--- src/rtl/lc3_writeback.sv ---
// rtl/lc3_writeback.sv - LC3 writeback stage: register file, PSR codes, result commit
//
// Purpose: selects the stage result (ALU, memory or PC path), commits it into
// the 8 x 16-bit general-purpose register file and updates the {N,Z,P}
// condition codes. Source operands are read combinationally from the
// registered array, so there is no write-through bypass.
//
// Ports:
//   clk              rising-edge clock
//   rst              asynchronous active-low reset
//   enable_writeback commit enable, sampled at rising clk
//   W_Control        result select: 0 aluout, 1 memout, 2 pcout, 3 reserved
//   aluout/memout/pcout  candidate results
//   dr, sr1, sr2     destination / source register indices
//   VSR1, VSR2       R[sr1], R[sr2]
//   psr              condition codes {N,Z,P}
//   wb_illegal       sticky: a commit was attempted with W_Control = 3
module lc3_writeback #(
  parameter int DATA_W = 16,
  parameter int NREGS  = 8
) (
  input  logic              clk,
  input  logic              rst,
  input  logic              enable_writeback,
  input  logic [1:0]        W_Control,
  input  logic [DATA_W-1:0] aluout,
  input  logic [DATA_W-1:0] memout,
  input  logic [DATA_W-1:0] pcout,
  input  logic [2:0]        dr,
  input  logic [2:0]        sr1,
  input  logic [2:0]        sr2,
  output logic [DATA_W-1:0] VSR1,
  output logic [DATA_W-1:0] VSR2,
  output logic [2:0]        psr,
  output logic              wb_illegal
);

  localparam logic [1:0] SEL_ALU = 2'd0;
  localparam logic [1:0] SEL_MEM = 2'd1;
  localparam logic [1:0] SEL_PC  = 2'd2;
  localparam logic [1:0] SEL_RSV = 2'd3;

  logic [DATA_W-1:0] regs_q [NREGS];
  logic [2:0]        psr_q;
  logic [2:0]        psr_d;
  logic              illegal_q;
  logic              illegal_d;
  logic [DATA_W-1:0] dr_in;
  logic              commit;

  // Result mux; the reserved select yields zero but is never committed.
  always_comb begin
    dr_in = '0;
    unique case (W_Control)
      SEL_ALU: dr_in = aluout;
      SEL_MEM: dr_in = memout;
      SEL_PC:  dr_in = pcout;
      default: dr_in = '0;
    endcase
  end

  assign commit = enable_writeback && (W_Control != SEL_RSV);

  // Condition codes derived from the committed value; held otherwise.
  always_comb begin
    psr_d = psr_q;
    if (commit) begin
      if (dr_in[DATA_W-1])     psr_d = 3'b100;
      else if (dr_in == '0)    psr_d = 3'b010;
      else                     psr_d = 3'b001;
    end
  end

  // Sticky until reset: once an illegal select is seen it never clears.
  always_comb begin
    illegal_d = illegal_q;
    if (enable_writeback && (W_Control == SEL_RSV)) illegal_d = 1'b1;
  end

  always_ff @(posedge clk or negedge rst) begin
    if (!rst) begin
      for (int i = 0; i < NREGS; i++) regs_q[i] <= '0;
      psr_q     <= 3'b000;
      illegal_q <= 1'b0;
    end else begin
      if (commit) regs_q[dr] <= dr_in;
      psr_q     <= psr_d;
      illegal_q <= illegal_d;
    end
  end

  // Reads see the array as of the last edge: a same-cycle write to sr1/sr2
  // is not forwarded.
  assign VSR1       = regs_q[sr1];
  assign VSR2       = regs_q[sr2];
  assign psr        = psr_q;
  assign wb_illegal = illegal_q;

endmodule

--- config.mk ---
export PLATFORM = asap7
export DESIGN_NAME = lc3_writeback
export DESIGN_NICKNAME = d
export VERILOG_FILES = /design/src/rtl/lc3_writeback.sv
export SDC_FILE = /design/constraint.sdc
export NUM_CORES = 1
export LEC_CHECK = 0
export BUFFER_PORTS_ARGS = -buffer_cell BUFx2_ASAP7_75t_R
export CORE_MARGIN = 0.5
export CORE_UTILIZATION = 54
export CORNER = WC
export CTS_CLUSTER_DIAMETER = 40
export DETAILED_ROUTE_END_ITERATION = 10
export HOLD_SLACK_MARGIN = 10.0
export PLACE_DENSITY = 0.85
export REMOVE_ABC_BUFFERS = 1
export SLEW_MARGIN = 20
export SYNTH_ARGS = -nofsm -noshare
export SYNTH_HDL_FRONTEND = slang
export SYNTH_SLANG_ARGS = --single-unit
--- constraint.sdc ---
# times in ps, capacitances in fF
create_clock -name clk -period 350 [get_ports clk]
set_input_delay 17.5 -clock clk [delete_from_list [all_inputs] [get_ports clk]]
set_output_delay 17.5 -clock clk [all_outputs]
set_load 2 [all_outputs]
Word level (Yosys, flattened, before mapping)
Index checks and enable logic that the tools add are counted.
{ "totals": {"word_cells": 38, "output_inout_bits": 36, "input_bits": 62, "register_bits": 132} }
{ "op_classes": {"order_cmp": 4, "eq_ne": 4, "reduce_logical": 5, "muxes": 12, "bitwise_logic": 3} }
{ "op_table": {"columns": ["op", "n"], "rows": [
  ["128-bit bitwise mux", 1],
  ["16-bit binary-select mux with 3-bit select", 2],
  ["16-bit two-way mux", 5],
  ["16-bit demux with 3-bit select", 1],
  ["16-bit one-hot mux with 3 select lines", 1],
  ["16-bit logical NOT", 1],
  ["4-bit greater-or-equal comparator (second input constant)", 3],
  ["3-bit inverter with 4-bit output", 3],
  ["2-bit equality test (second input constant)", 2],
  ["4-bit by 1-bit < comparator with 1-bit output (second input constant)", 1],
  ["1-bit logical AND", 3],
  ["3-bit two-way mux", 1],
  ["2-bit by 1-bit equality test with 1-bit output (second input constant)", 1],
  ["2-bit logical NOT", 1],
  ["2-bit two-way mux", 1],
  ["2-bit != test (second input constant)", 1]
]} }

Logic depth before layout (Yosys ltp)
Gate-level depths: netlist (run 1).
{ "depth": {"depth_word": 6, "mapped_depth": 9} }

Least setup slack after synthesis (run 1)
OpenSTA, ideal clock, no wires.
{ "synth_path": {"kind": "input-to-reg", "start": "in W_Control[1]", "end": "reg psr_q[1] (netlist: psr[1])", "path_stages": 8, "arrival_time_ps": 345.2, "slack_ps": -32.0, "path_buffers": 1, "path_cell_list": "AND2x2 > AO21x1 > AO22x1 > BUFx3 > OR4x1 > OR5x1 > OR3x1 > AOI21x1"} }
{ "synth_via": {"elab_chain_cells": 5} }
{ "synth_lines": {"columns": ["element", "line_no", "rtl"], "rows": [
  ["start, declared", "25", "input logic [1:0] W_Control,"],
  ["2-bit equality test, or another cell as far along", "54", "unique case (W_Control)"],
  ["16-bit one-hot mux with 3 select lines", "54", null],
  ["16-bit logical NOT", "69", "else if (dr_in == '0) psr_d = 3'b010;"],
  ["2-bit two-way mux", "69", null],
  ["3-bit two-way mux", "68", "if (dr_in[DATA_W-1]) psr_d = 3'b100;"],
  ["end signal, assigned", "87", "psr_q <= psr_d;"],
  ["end, declared", "44", "logic [2:0] psr_q;"]
]} }
Parallel ways exist; a longest one is shown, timed or not.
A chain may end at the register's enable or synchronous reset.

Worst setup path in the final report (run 1)
{ "layout_path": {"start": "reg regs_q[38] in the netlist's numbering", "end": "out VSR2[6]"} }
{ "layout_via": {"elab_chain_cells": 3} }
{ "layout_lines": {"columns": ["element", "line_no", "rtl"], "rows": [
  ["start, declared", "43", "logic [DATA_W-1:0] regs_q [NREGS];"],
  ["start signal, assigned by index", "86", "if (commit) regs_q[dr] <= dr_in;"],
  ["16-bit binary-select mux with 3-bit select", "95", "assign VSR2 = regs_q[sr2];"],
  ["16-bit two-way mux (implied by the code) (2 in series)", "95", null],
  ["end, declared", "33", "output logic [DATA_W-1:0] VSR2,"]
]} }
Every way passes these cells. The select of a mux whose other input is x is not followed.

==> results_dict.tcl, run 1 <==
set metrics [dict create \
    leakagePower_nw 1520 \
    overflow 0 \
    ant_nets 0 \
    reg2reg_slack_ps 84 \
    max_slew_margin 0.379 \
    status "finished, violations left" \
    clockBufferDepth 2 \
    cts_tree "done" \
    reg2reg_from "regs_q[35]" \
    synth_seq_cells 132 \
    cts_max_level 4 \
    fin_crit_sh 1.24 \
    async_reset_ff_frac 1.00 \
    die-area_um2 264 \
    io_pins 98 \
    r2r-end "regs_q[35]" \
    grt_util_all_layers 0.141 \
    endpoint_kind "output pin" \
    power.switching_w 0.000429 \
    clkTransAtPathRegs_ps 23 \
    areaGrowthSynthToFinish_pct 24.1 \
    hold_path_depth 4 \
    power.share.combinational 0.373 \
    die_x_um 16.3 \
    required_ps 333 \
    crit_chain "NAND2x1 > OA211x2 > OR3x1 > OA21x2 > BUFx6f" \
    ys_warn_count 1 \
    rsz0062_at_grt "true" \
    finalMaxSlewViolations 0 \
    pwr-share-clk 0.245 \
    nNetsFinal 1360 \
    vias_per_cell 7.30 \
    cts_inserted_buffers 17 \
    worst_pin_slew_ps 199 \
    cp.arrival_ps 415 \
    route.detailed.drc 0 \
    clock-root-buffer "BUFx4" \
    setup_slack_ps -82.7 \
    initialDrtViolationCount 204 \
    min_period_ps 433 \
    fmax_mhz 2310 \
    yosys-top-cells-area "DFFASRHQNx1 (40%), NAND2x1 (16%), OA21x2 (13%)" \
    crit_type "reg2out" \
    row_count 56 \
    dp_cells 1304 \
    dp_hpwl_um 2060 \
    grt_pass1_vias 9265 \
    cp_slowest_cell "DFFASRHQNx1" \
    core_um2 229 \
    ys_seq_area_frac 0.398 \
    cp-start-kind "register" \
    pwr-share-seq 0.382 \
    power_w 0.00136 \
    vias 10393 \
    hold_class "in2reg" \
    synth_area_um2 126 \
    syn-instance-count 981 \
    grt_pass1_wl_um 4690 \
    finClkSkew_ps 0 \
    synth_largest_area_cell "DFFASRHQNx1" \
    drt_pass1_iterations 6 \
    r2r_cells 4 \
    syn_area_per_cell_um2 0.128 \
    gp_congestion 0.586 \
    yosys.area.top_type_share 0.398 \
    die_h_um 16.3 \
    maxCapViolCount 0 \
    clock_latency_ps 125 \
    hp-start "memout[2]" \
    drive_gt1_frac 0.432 \
    setup_viol 32 \
    hold_path_end "regs_q[114]" \
    power.share.switching 0.314 \
    grt_max_degree 42 \
    ir_worst_vdd_uv 3680 \
    power.density_nw_per_um2 8740 \
    critPathMaxStageDelay_ps 101 \
    finalHoldViolCount 0 \
    wl_per_cell_um 2.13 \
    critPathBufInv 1 \
    path_delay_family "flip-flops" \
    synthFlopType "DFFASRHQNx1" \
    layout_common_cells "NAND2x1 (226), BUFx2 (179), OA21x2 (160), DFFASRHQNx1 (132), TIEHIx1 (132)" \
    fin_cells 1423 \
    antenna_cells 0 \
    tns_ps -2349 \
    crit_fanout 3 \
    violations "negative setup slack" \
    synth.lib_cells_used.distinct 22 \
    pre_cts_slack_ps -68.1 \
    port_buffers 97 \
    cts.sinks 132 \
    p_int_w 0.000934 \
    start_util 0.548 \
    final_common_cell "NAND2x1" \
    drt_wl_total_um 3030 \
]
-- timing repair --
item,4_1_cts,5_1_grt
pin swaps,145,20
endpoints found under the hold margin,199,25
setup buffers,47,8
endpoints found under the setup margin,32,33
hold buffers,27,5
gates resized for setup,62,4
-- per-layer routing --
metal / routed length (um) / part of all wire / global-route usage
M7: 2 / 0.00066 / 0.000866
M4: 519 / 0.17 / 0.0377
M6: 0 / 0 / 0
M2: 909 / 0.30 / 0.329
M5: 63 / 0.021 / 0.0264
M3: 1540 / 0.51 / 0.294
-- worst max path at each step --
stage                       to  cells after the start          from
floorplan           regs_q[47]                      6  W_Control[0]
global placement        psr[1]                      8  W_Control[1]
detailed placement      psr[1]                      8  W_Control[1]
CTS                    VSR2[6]                      5    regs_q[38]
global route           VSR2[6]                      5    regs_q[38]
finish                 VSR2[6]                      5    regs_q[38]
-- power by group through the flow --
stage	clock network, W	registers [W]	logic, W
floorplan	0	0.000521	0.000341
global placement	0	0.000530	0.000428
detailed placement	0	0.000531	0.000435
CTS	0.000335	0.000519	0.000497
global route	0.000348	0.000526	0.000530
finish	0.000334	0.000521	0.000509
-- cell families after synthesis --
kind of cell | share of synthesized area
AOI/OAI and AO/OA | 0.295
and+or+nand+nor | 0.227
buffers and inverters | 0.0797
DFF | 0.398
other | 0.000348
-- area by class of cell --
| cell class | count | area, um2 |
|---|---|---|
| Clock buffer | 20 | 3.82 |
| Inverter | 79 | 3.48 |
| Clock inverter | 12 | 0.962 |
| Multi-Input combinational cell | 680 | 65.6 |
| Tap cell | 112 | 3.27 |
| Sequential cell | 132 | 50.0 |
| Timing Repair Buffer | 256 | 23.1 |
| Tie cell | 132 | 5.77 |
| Fill cell | 1113 | 73.4 |
-- tightest hold or removal path, cell delays in order --
cell	delay [ps]
BUFx2	27
AO22x1	37
BUFx2	42
OA21x2	39
-- state kept, by name, summed over array words and instances (netlist names) --
name	cells
wb_illegal	1
psr	3
regs_q	128
-- stage by stage --
| step | area, um2 | util | hold slack [ps] |
|---|---|---|---|
| finish | 156 | 0.680 | 15.1 |
| global route | 156 | 0.680 | 10.2 |
| CTS | 155 | 0.675 | 10.4 |
| detailed placement | 143 | 0.621 | 42.1 |
| global placement | 143 | 0.621 | 41.4 |
| floorplan | 125 | - | -10.7 |
-- cell usage after synthesis, types with 2 or more instances --
cell	n
NAND2x1	226
OR2x2	2
BUFx2	86
BUFx3	3
INVx1	78
NOR2x1	33
OR4x1	6
AND2x2	17
OR3x1	37
OA21x2	160
AOI21x1	2
DFFASRHQNx1	132
AO21x1	80
AO22x1	16
OA211x2	96
(Power assumes the default switching activity.)
==> run 2: changes to the inputs <==
Settings changed: CORE_UTILIZATION 54 to 41, GPL_TIMING_DRIVEN set to 0, PLACE_DENSITY 0.85 to 0.68.
Clock period 350 ps to 553 ps, I/O delays scaled along.
==> results_dict.tcl, run 2 (synthesis results as in run 1) <==
set metrics [dict create \
    grt_max_degree 59 \
    clkTransAtPathRegs_ps 23 \
    vias_per_cell 7.11 \
    ir_worst_vdd_uv 2020 \
    dp_hpwl_um 1990 \
    areaGrowthSynthToFinish_pct 20.4 \
    crit_type "in2reg" \
    critPathMaxStageDelay_ps 97 \
    required_ps 634 \
    layout_common_cells "NAND2x1 (226), OA21x2 (160), DFFASRHQNx1 (132), TIEHIx1 (132), BUFx2 (124)" \
    crit_chain "BUFx2 > BUFx2 > INVx1 > OAI21x1 > INVx1 > NAND2x1 > OR3x1 > BUFx3 > BUFx6f > BUFx4f > NAND2x1 > OA21x2" \
    max_slew_margin 0.338 \
    start_util 0.417 \
    antenna_cells 0 \
    ant_nets 0 \
    hold_class "in2reg" \
    rsz0062_at_grt "false" \
    setup_viol 0 \
    tns_ps 0 \
    worst_pin_slew_ps 212 \
    finClkSkew_ps 0 \
    io_pins 98 \
    final_common_cell "NAND2x1" \
    grt_pass1_vias 8690 \
    port_buffers 97 \
    cp-start-kind "input pin" \
    fin_cells 1359 \
    cts_tree "done" \
    power.density_nw_per_um2 5480 \
    ctsHoldBuffers 30 \
    cts_max_level 4 \
    critPathBufInv 7 \
    path_delay_family "buffers and inverters" \
    cp_slowest_cell "INVx1" \
    maxCapViolCount 0 \
    drive_gt1_frac 0.396 \
    nNetsFinal 1280 \
    fin_crit_sh 0.959 \
    cts_inserted_buffers 17 \
    drt_wl_total_um 2940 \
    gp_congestion 0.530 \
    crit_fanout 17 \
    die_h_um 18.5 \
    die_x_um 18.5 \
    min_period_ps 530 \
    nFillCells 1551 \
    fmax_mhz 1890 \
    largest_reg_flops 128 \
    cts_resized 0 \
    core_um2 301 \
    postCtsSetupBuffers 0 \
    multiInputGateArea_um2 65.6 \
    row_count 64 \
    drt_pass1_iterations 4 \
    cp.arrival_ps 611 \
    clock-root-buffer "BUFx4" \
    grt_pass1_wl_um 4570 \
    regMostFlops "regs_q" \
    setup_slack_ps 22.7 \
    pre_cts_slack_ps -59.6 \
    vias 9663 \
    status "finished, final reports clean" \
    route.detailed.drc 0 \
    finalMaxSlewViolations 0 \
    cts.sinks 132 \
    finalHoldViolCount 0 \
    seqCellArea_um2 50.0 \
    power_w 0.000829 \
    leakagePower_nw 1440 \
    clock_latency_ps 123 \
    clockBufferDepth 2 \
    die-area_um2 343 \
    dp_cells 1289 \
    overflow 0 \
    grt_util_all_layers 0.106 \
    wl_per_cell_um 2.16 \
    endpoint_kind "register" \
    initialDrtViolationCount 206 \
]
==> run 2: cell types whose count changed in the layout (fill, tap and decap cells not counted), sizes merged <==
cell	delta
BUF	-79
INV	-1
==> run 2: layout make-up <==
type	instances	share of cell area
tie cells	132	0.0381
multi-input cells	680	0.434
flip-flops and latches	132	0.331
inverters	79	0.0232
well taps	128	0.0247
clock inverters	11	0.00607
clock buffers	21	0.0264
repair buffers	176	0.117
==> run 2: per-layer routing <==
layer,global-route usage,wire length (um)
M2,0.263,1150
M3,0.217,1440
M4,0.0214,296
M5,0.0165,43
M6,0,0
M7,0,0
==> run 2: worst reg2reg max path: stages, from the launching register on <==
cell         delay, ps
DFFASRHQNx1        100
NAND2x1             29
OA21x2              34
BUFx2               26
==> run 2: final timing paths <==
path                              start          end  slack, ps  depth (start not counted)
setup reg to reg             regs_q[79]   regs_q[79]        338                          3
min in group asynchronous           rst   regs_q[73]         16                          4
hold reg to reg              regs_q[54]   regs_q[54]        103                          2
setup / recovery           W_Control[0]   regs_q[34]         23                         12
hold / removal             W_Control[1]   wb_illegal         10                          3
max in group asynchronous           rst  regs_q[127]        312                          6
==> run 2: through the flow <==
stage                     hold WS [ps]  instance area (um2)  utilization
after floorplan                 -0.598                  125            -
after global placement            80.8                  136        0.450
after CTS                         10.2                  150        0.499
after detailed placement          37.8                  143        0.475
after global routing              11.3                  151        0.502
final                             9.97                  151        0.502
==> run 2: power breakdown <==
| part | leakage (nW) | internal [W] | switching [W] | total (W) |
|---|---|---|---|---|
| combinational | 996 | 0.000166 | 0.000114 | 0.000281 |
| clock | 95.8 | 0.000124 | 0.0000928 | 0.000217 |
| sequential | 352 | 0.000279 | 0.0000513 | 0.000331 |
| total | 1440 | 0.000569 | 0.000258 | 0.000829 |
==> run 3: changes to the inputs <==
Settings changed: CTS_CLUSTER_DIAMETER 40 to 10, GPL_TIMING_DRIVEN 0 to not set.
==> results_dict.tcl, run 3 (synthesis results as in run 1) <==
set metrics [dict create \
    drt_wl_total_um 3090 \
    cts_tree "done" \
    min_period_ps 458 \
    drt_pass1_iterations 4 \
    max_slew_margin 0.254 \
    endpoint_kind "output pin" \
    cts_inserted_buffers 17 \
    ctsHoldBuffers 19 \
    grt_pass1_wl_um 4700 \
    rsz0062_at_grt "false" \
    cp.arrival_ps 431 \
    fmax_mhz 2180 \
    cp-start-kind "input pin" \
    die_x_um 18.5 \
    cts.sinks 132 \
    drive_gt1_frac 0.379 \
    tns_ps 0 \
    antenna_cells 0 \
    leakagePower_nw 1290 \
    crit_fanout 24 \
    gp_congestion 0.543 \
    layout_common_cells "NAND2x1 (226), OA21x2 (160), DFFASRHQNx1 (132), TIEHIx1 (132), BUFx2 (124)" \
    clockBufferDepth 2 \
    wl_per_cell_um 2.33 \
    dr_wl_m4_um 320 \
    areaGrowthSynthToFinish_pct 15.4 \
    die_h_um 18.5 \
    dp_hpwl_um 1920 \
    wl_m3_um 1530 \
    nNetsFinal 1248 \
    cts_max_level 4 \
    largest_reg_flops 128 \
    vias 9761 \
    clkTransAtPathRegs_ps 22 \
    maxCapViolCount 0 \
    fin_crit_sh 0.829 \
    crit_type "in2out" \
    wl_m2_um 1180 \
    finClkSkew_ps 0 \
    finalMaxSlewViolations 0 \
    io_pins 98 \
    initialDrtViolationCount 206 \
    status "finished, final reports clean" \
    core_um2 301 \
    finalHoldViolCount 0 \
    clock-root-buffer "BUFx4" \
    clock_latency_ps 125 \
    grt_max_degree 65 \
    start_util 0.417 \
    grt_util_all_layers 0.111 \
    power.density_nw_per_um2 5720 \
    routed.top_layer "M5" \
    required_ps 525 \
    die-area_um2 343 \
    overflow 0 \
    port_buffers 97 \
    regMostFlops "regs_q" \
    hold_class "in2reg" \
    final_common_cell "NAND2x1" \
    grt_pass1_vias 8668 \
    postCtsSetupBuffers 0 \
    ant_nets 0 \
    row_count 64 \
    power_w 0.000830 \
    ir_worst_vdd_uv 2020 \
    setup_viol 0 \
    vias_per_cell 7.36 \
    worst_pin_slew_ps 239 \
    route.detailed.drc 0 \
]
-- run 3: critical path, stage by stage --
cell	delay, ps
BUFx3	61
INVx1	116
OA211x2	108
AO21x1	36
OA21x2	38
BUFx2	35
-- run 3: through the flow --
stage                     worst slack [ps]  cells   util  cell area, um2  hold WS (ps)
after global placement                59.3   1276  0.459             138          71.9
after global routing                  80.7   1327  0.481             145          10.1
after floorplan                       48.0   1023      -             125        -0.598
after CTS                             96.2   1327  0.481             145          10.1
final                                 94.8   1327  0.481             145          13.5
after detailed placement              53.3   1276  0.459             138          71.5
-- run 3: worst paths after layout --
path / startpoint / endpoint / slack, ps / cells past startpoint
max: sr2[0] / VSR2[15] / 95 / 6
min: memout[5] / regs_q[101] / 14 / 3
max reg2reg: regs_q[42] / regs_q[42] / 342 / 2
min reg2reg: regs_q[77] / regs_q[77] / 102 / 2
max in group asynchronous: rst / regs_q[55] / 463 / 5
min in group asynchronous: rst / regs_q[78] / 21 / 5
-- run 3: cell type report --
cell class,instances,area (um2)
Inverter,79,3.48
Fill cell,1627,156
Clock inverter,10,0.846
Clock buffer,22,4.23
Sequential cell,132,50.0
Multi-Input combinational cell,680,65.6
Timing Repair Buffer,144,11.3
Tap cell,128,3.73
Tie cell,132,5.77
-- run 3: power by group --
| part | internal [W] | total, W | switching, W |
|---|---|---|---|
| Combinational | 0.000160 | 0.000275 | 0.000114 |
| Sequential | 0.000279 | 0.000332 | 0.0000523 |
| Clock | 0.000130 | 0.000223 | 0.0000928 |
-- run 3: metal layers --
| layer | up-vias | track usage |
|---|---|---|
| M1 | 3585 | - |
| M2 | 5462 | 0.271 |
| M3 | 646 | 0.228 |
| M4 | 68 | 0.0225 |
| M5 | 0 | 0.0197 |
| M6 | 0 | 0 |
| M7 | - | 0 |
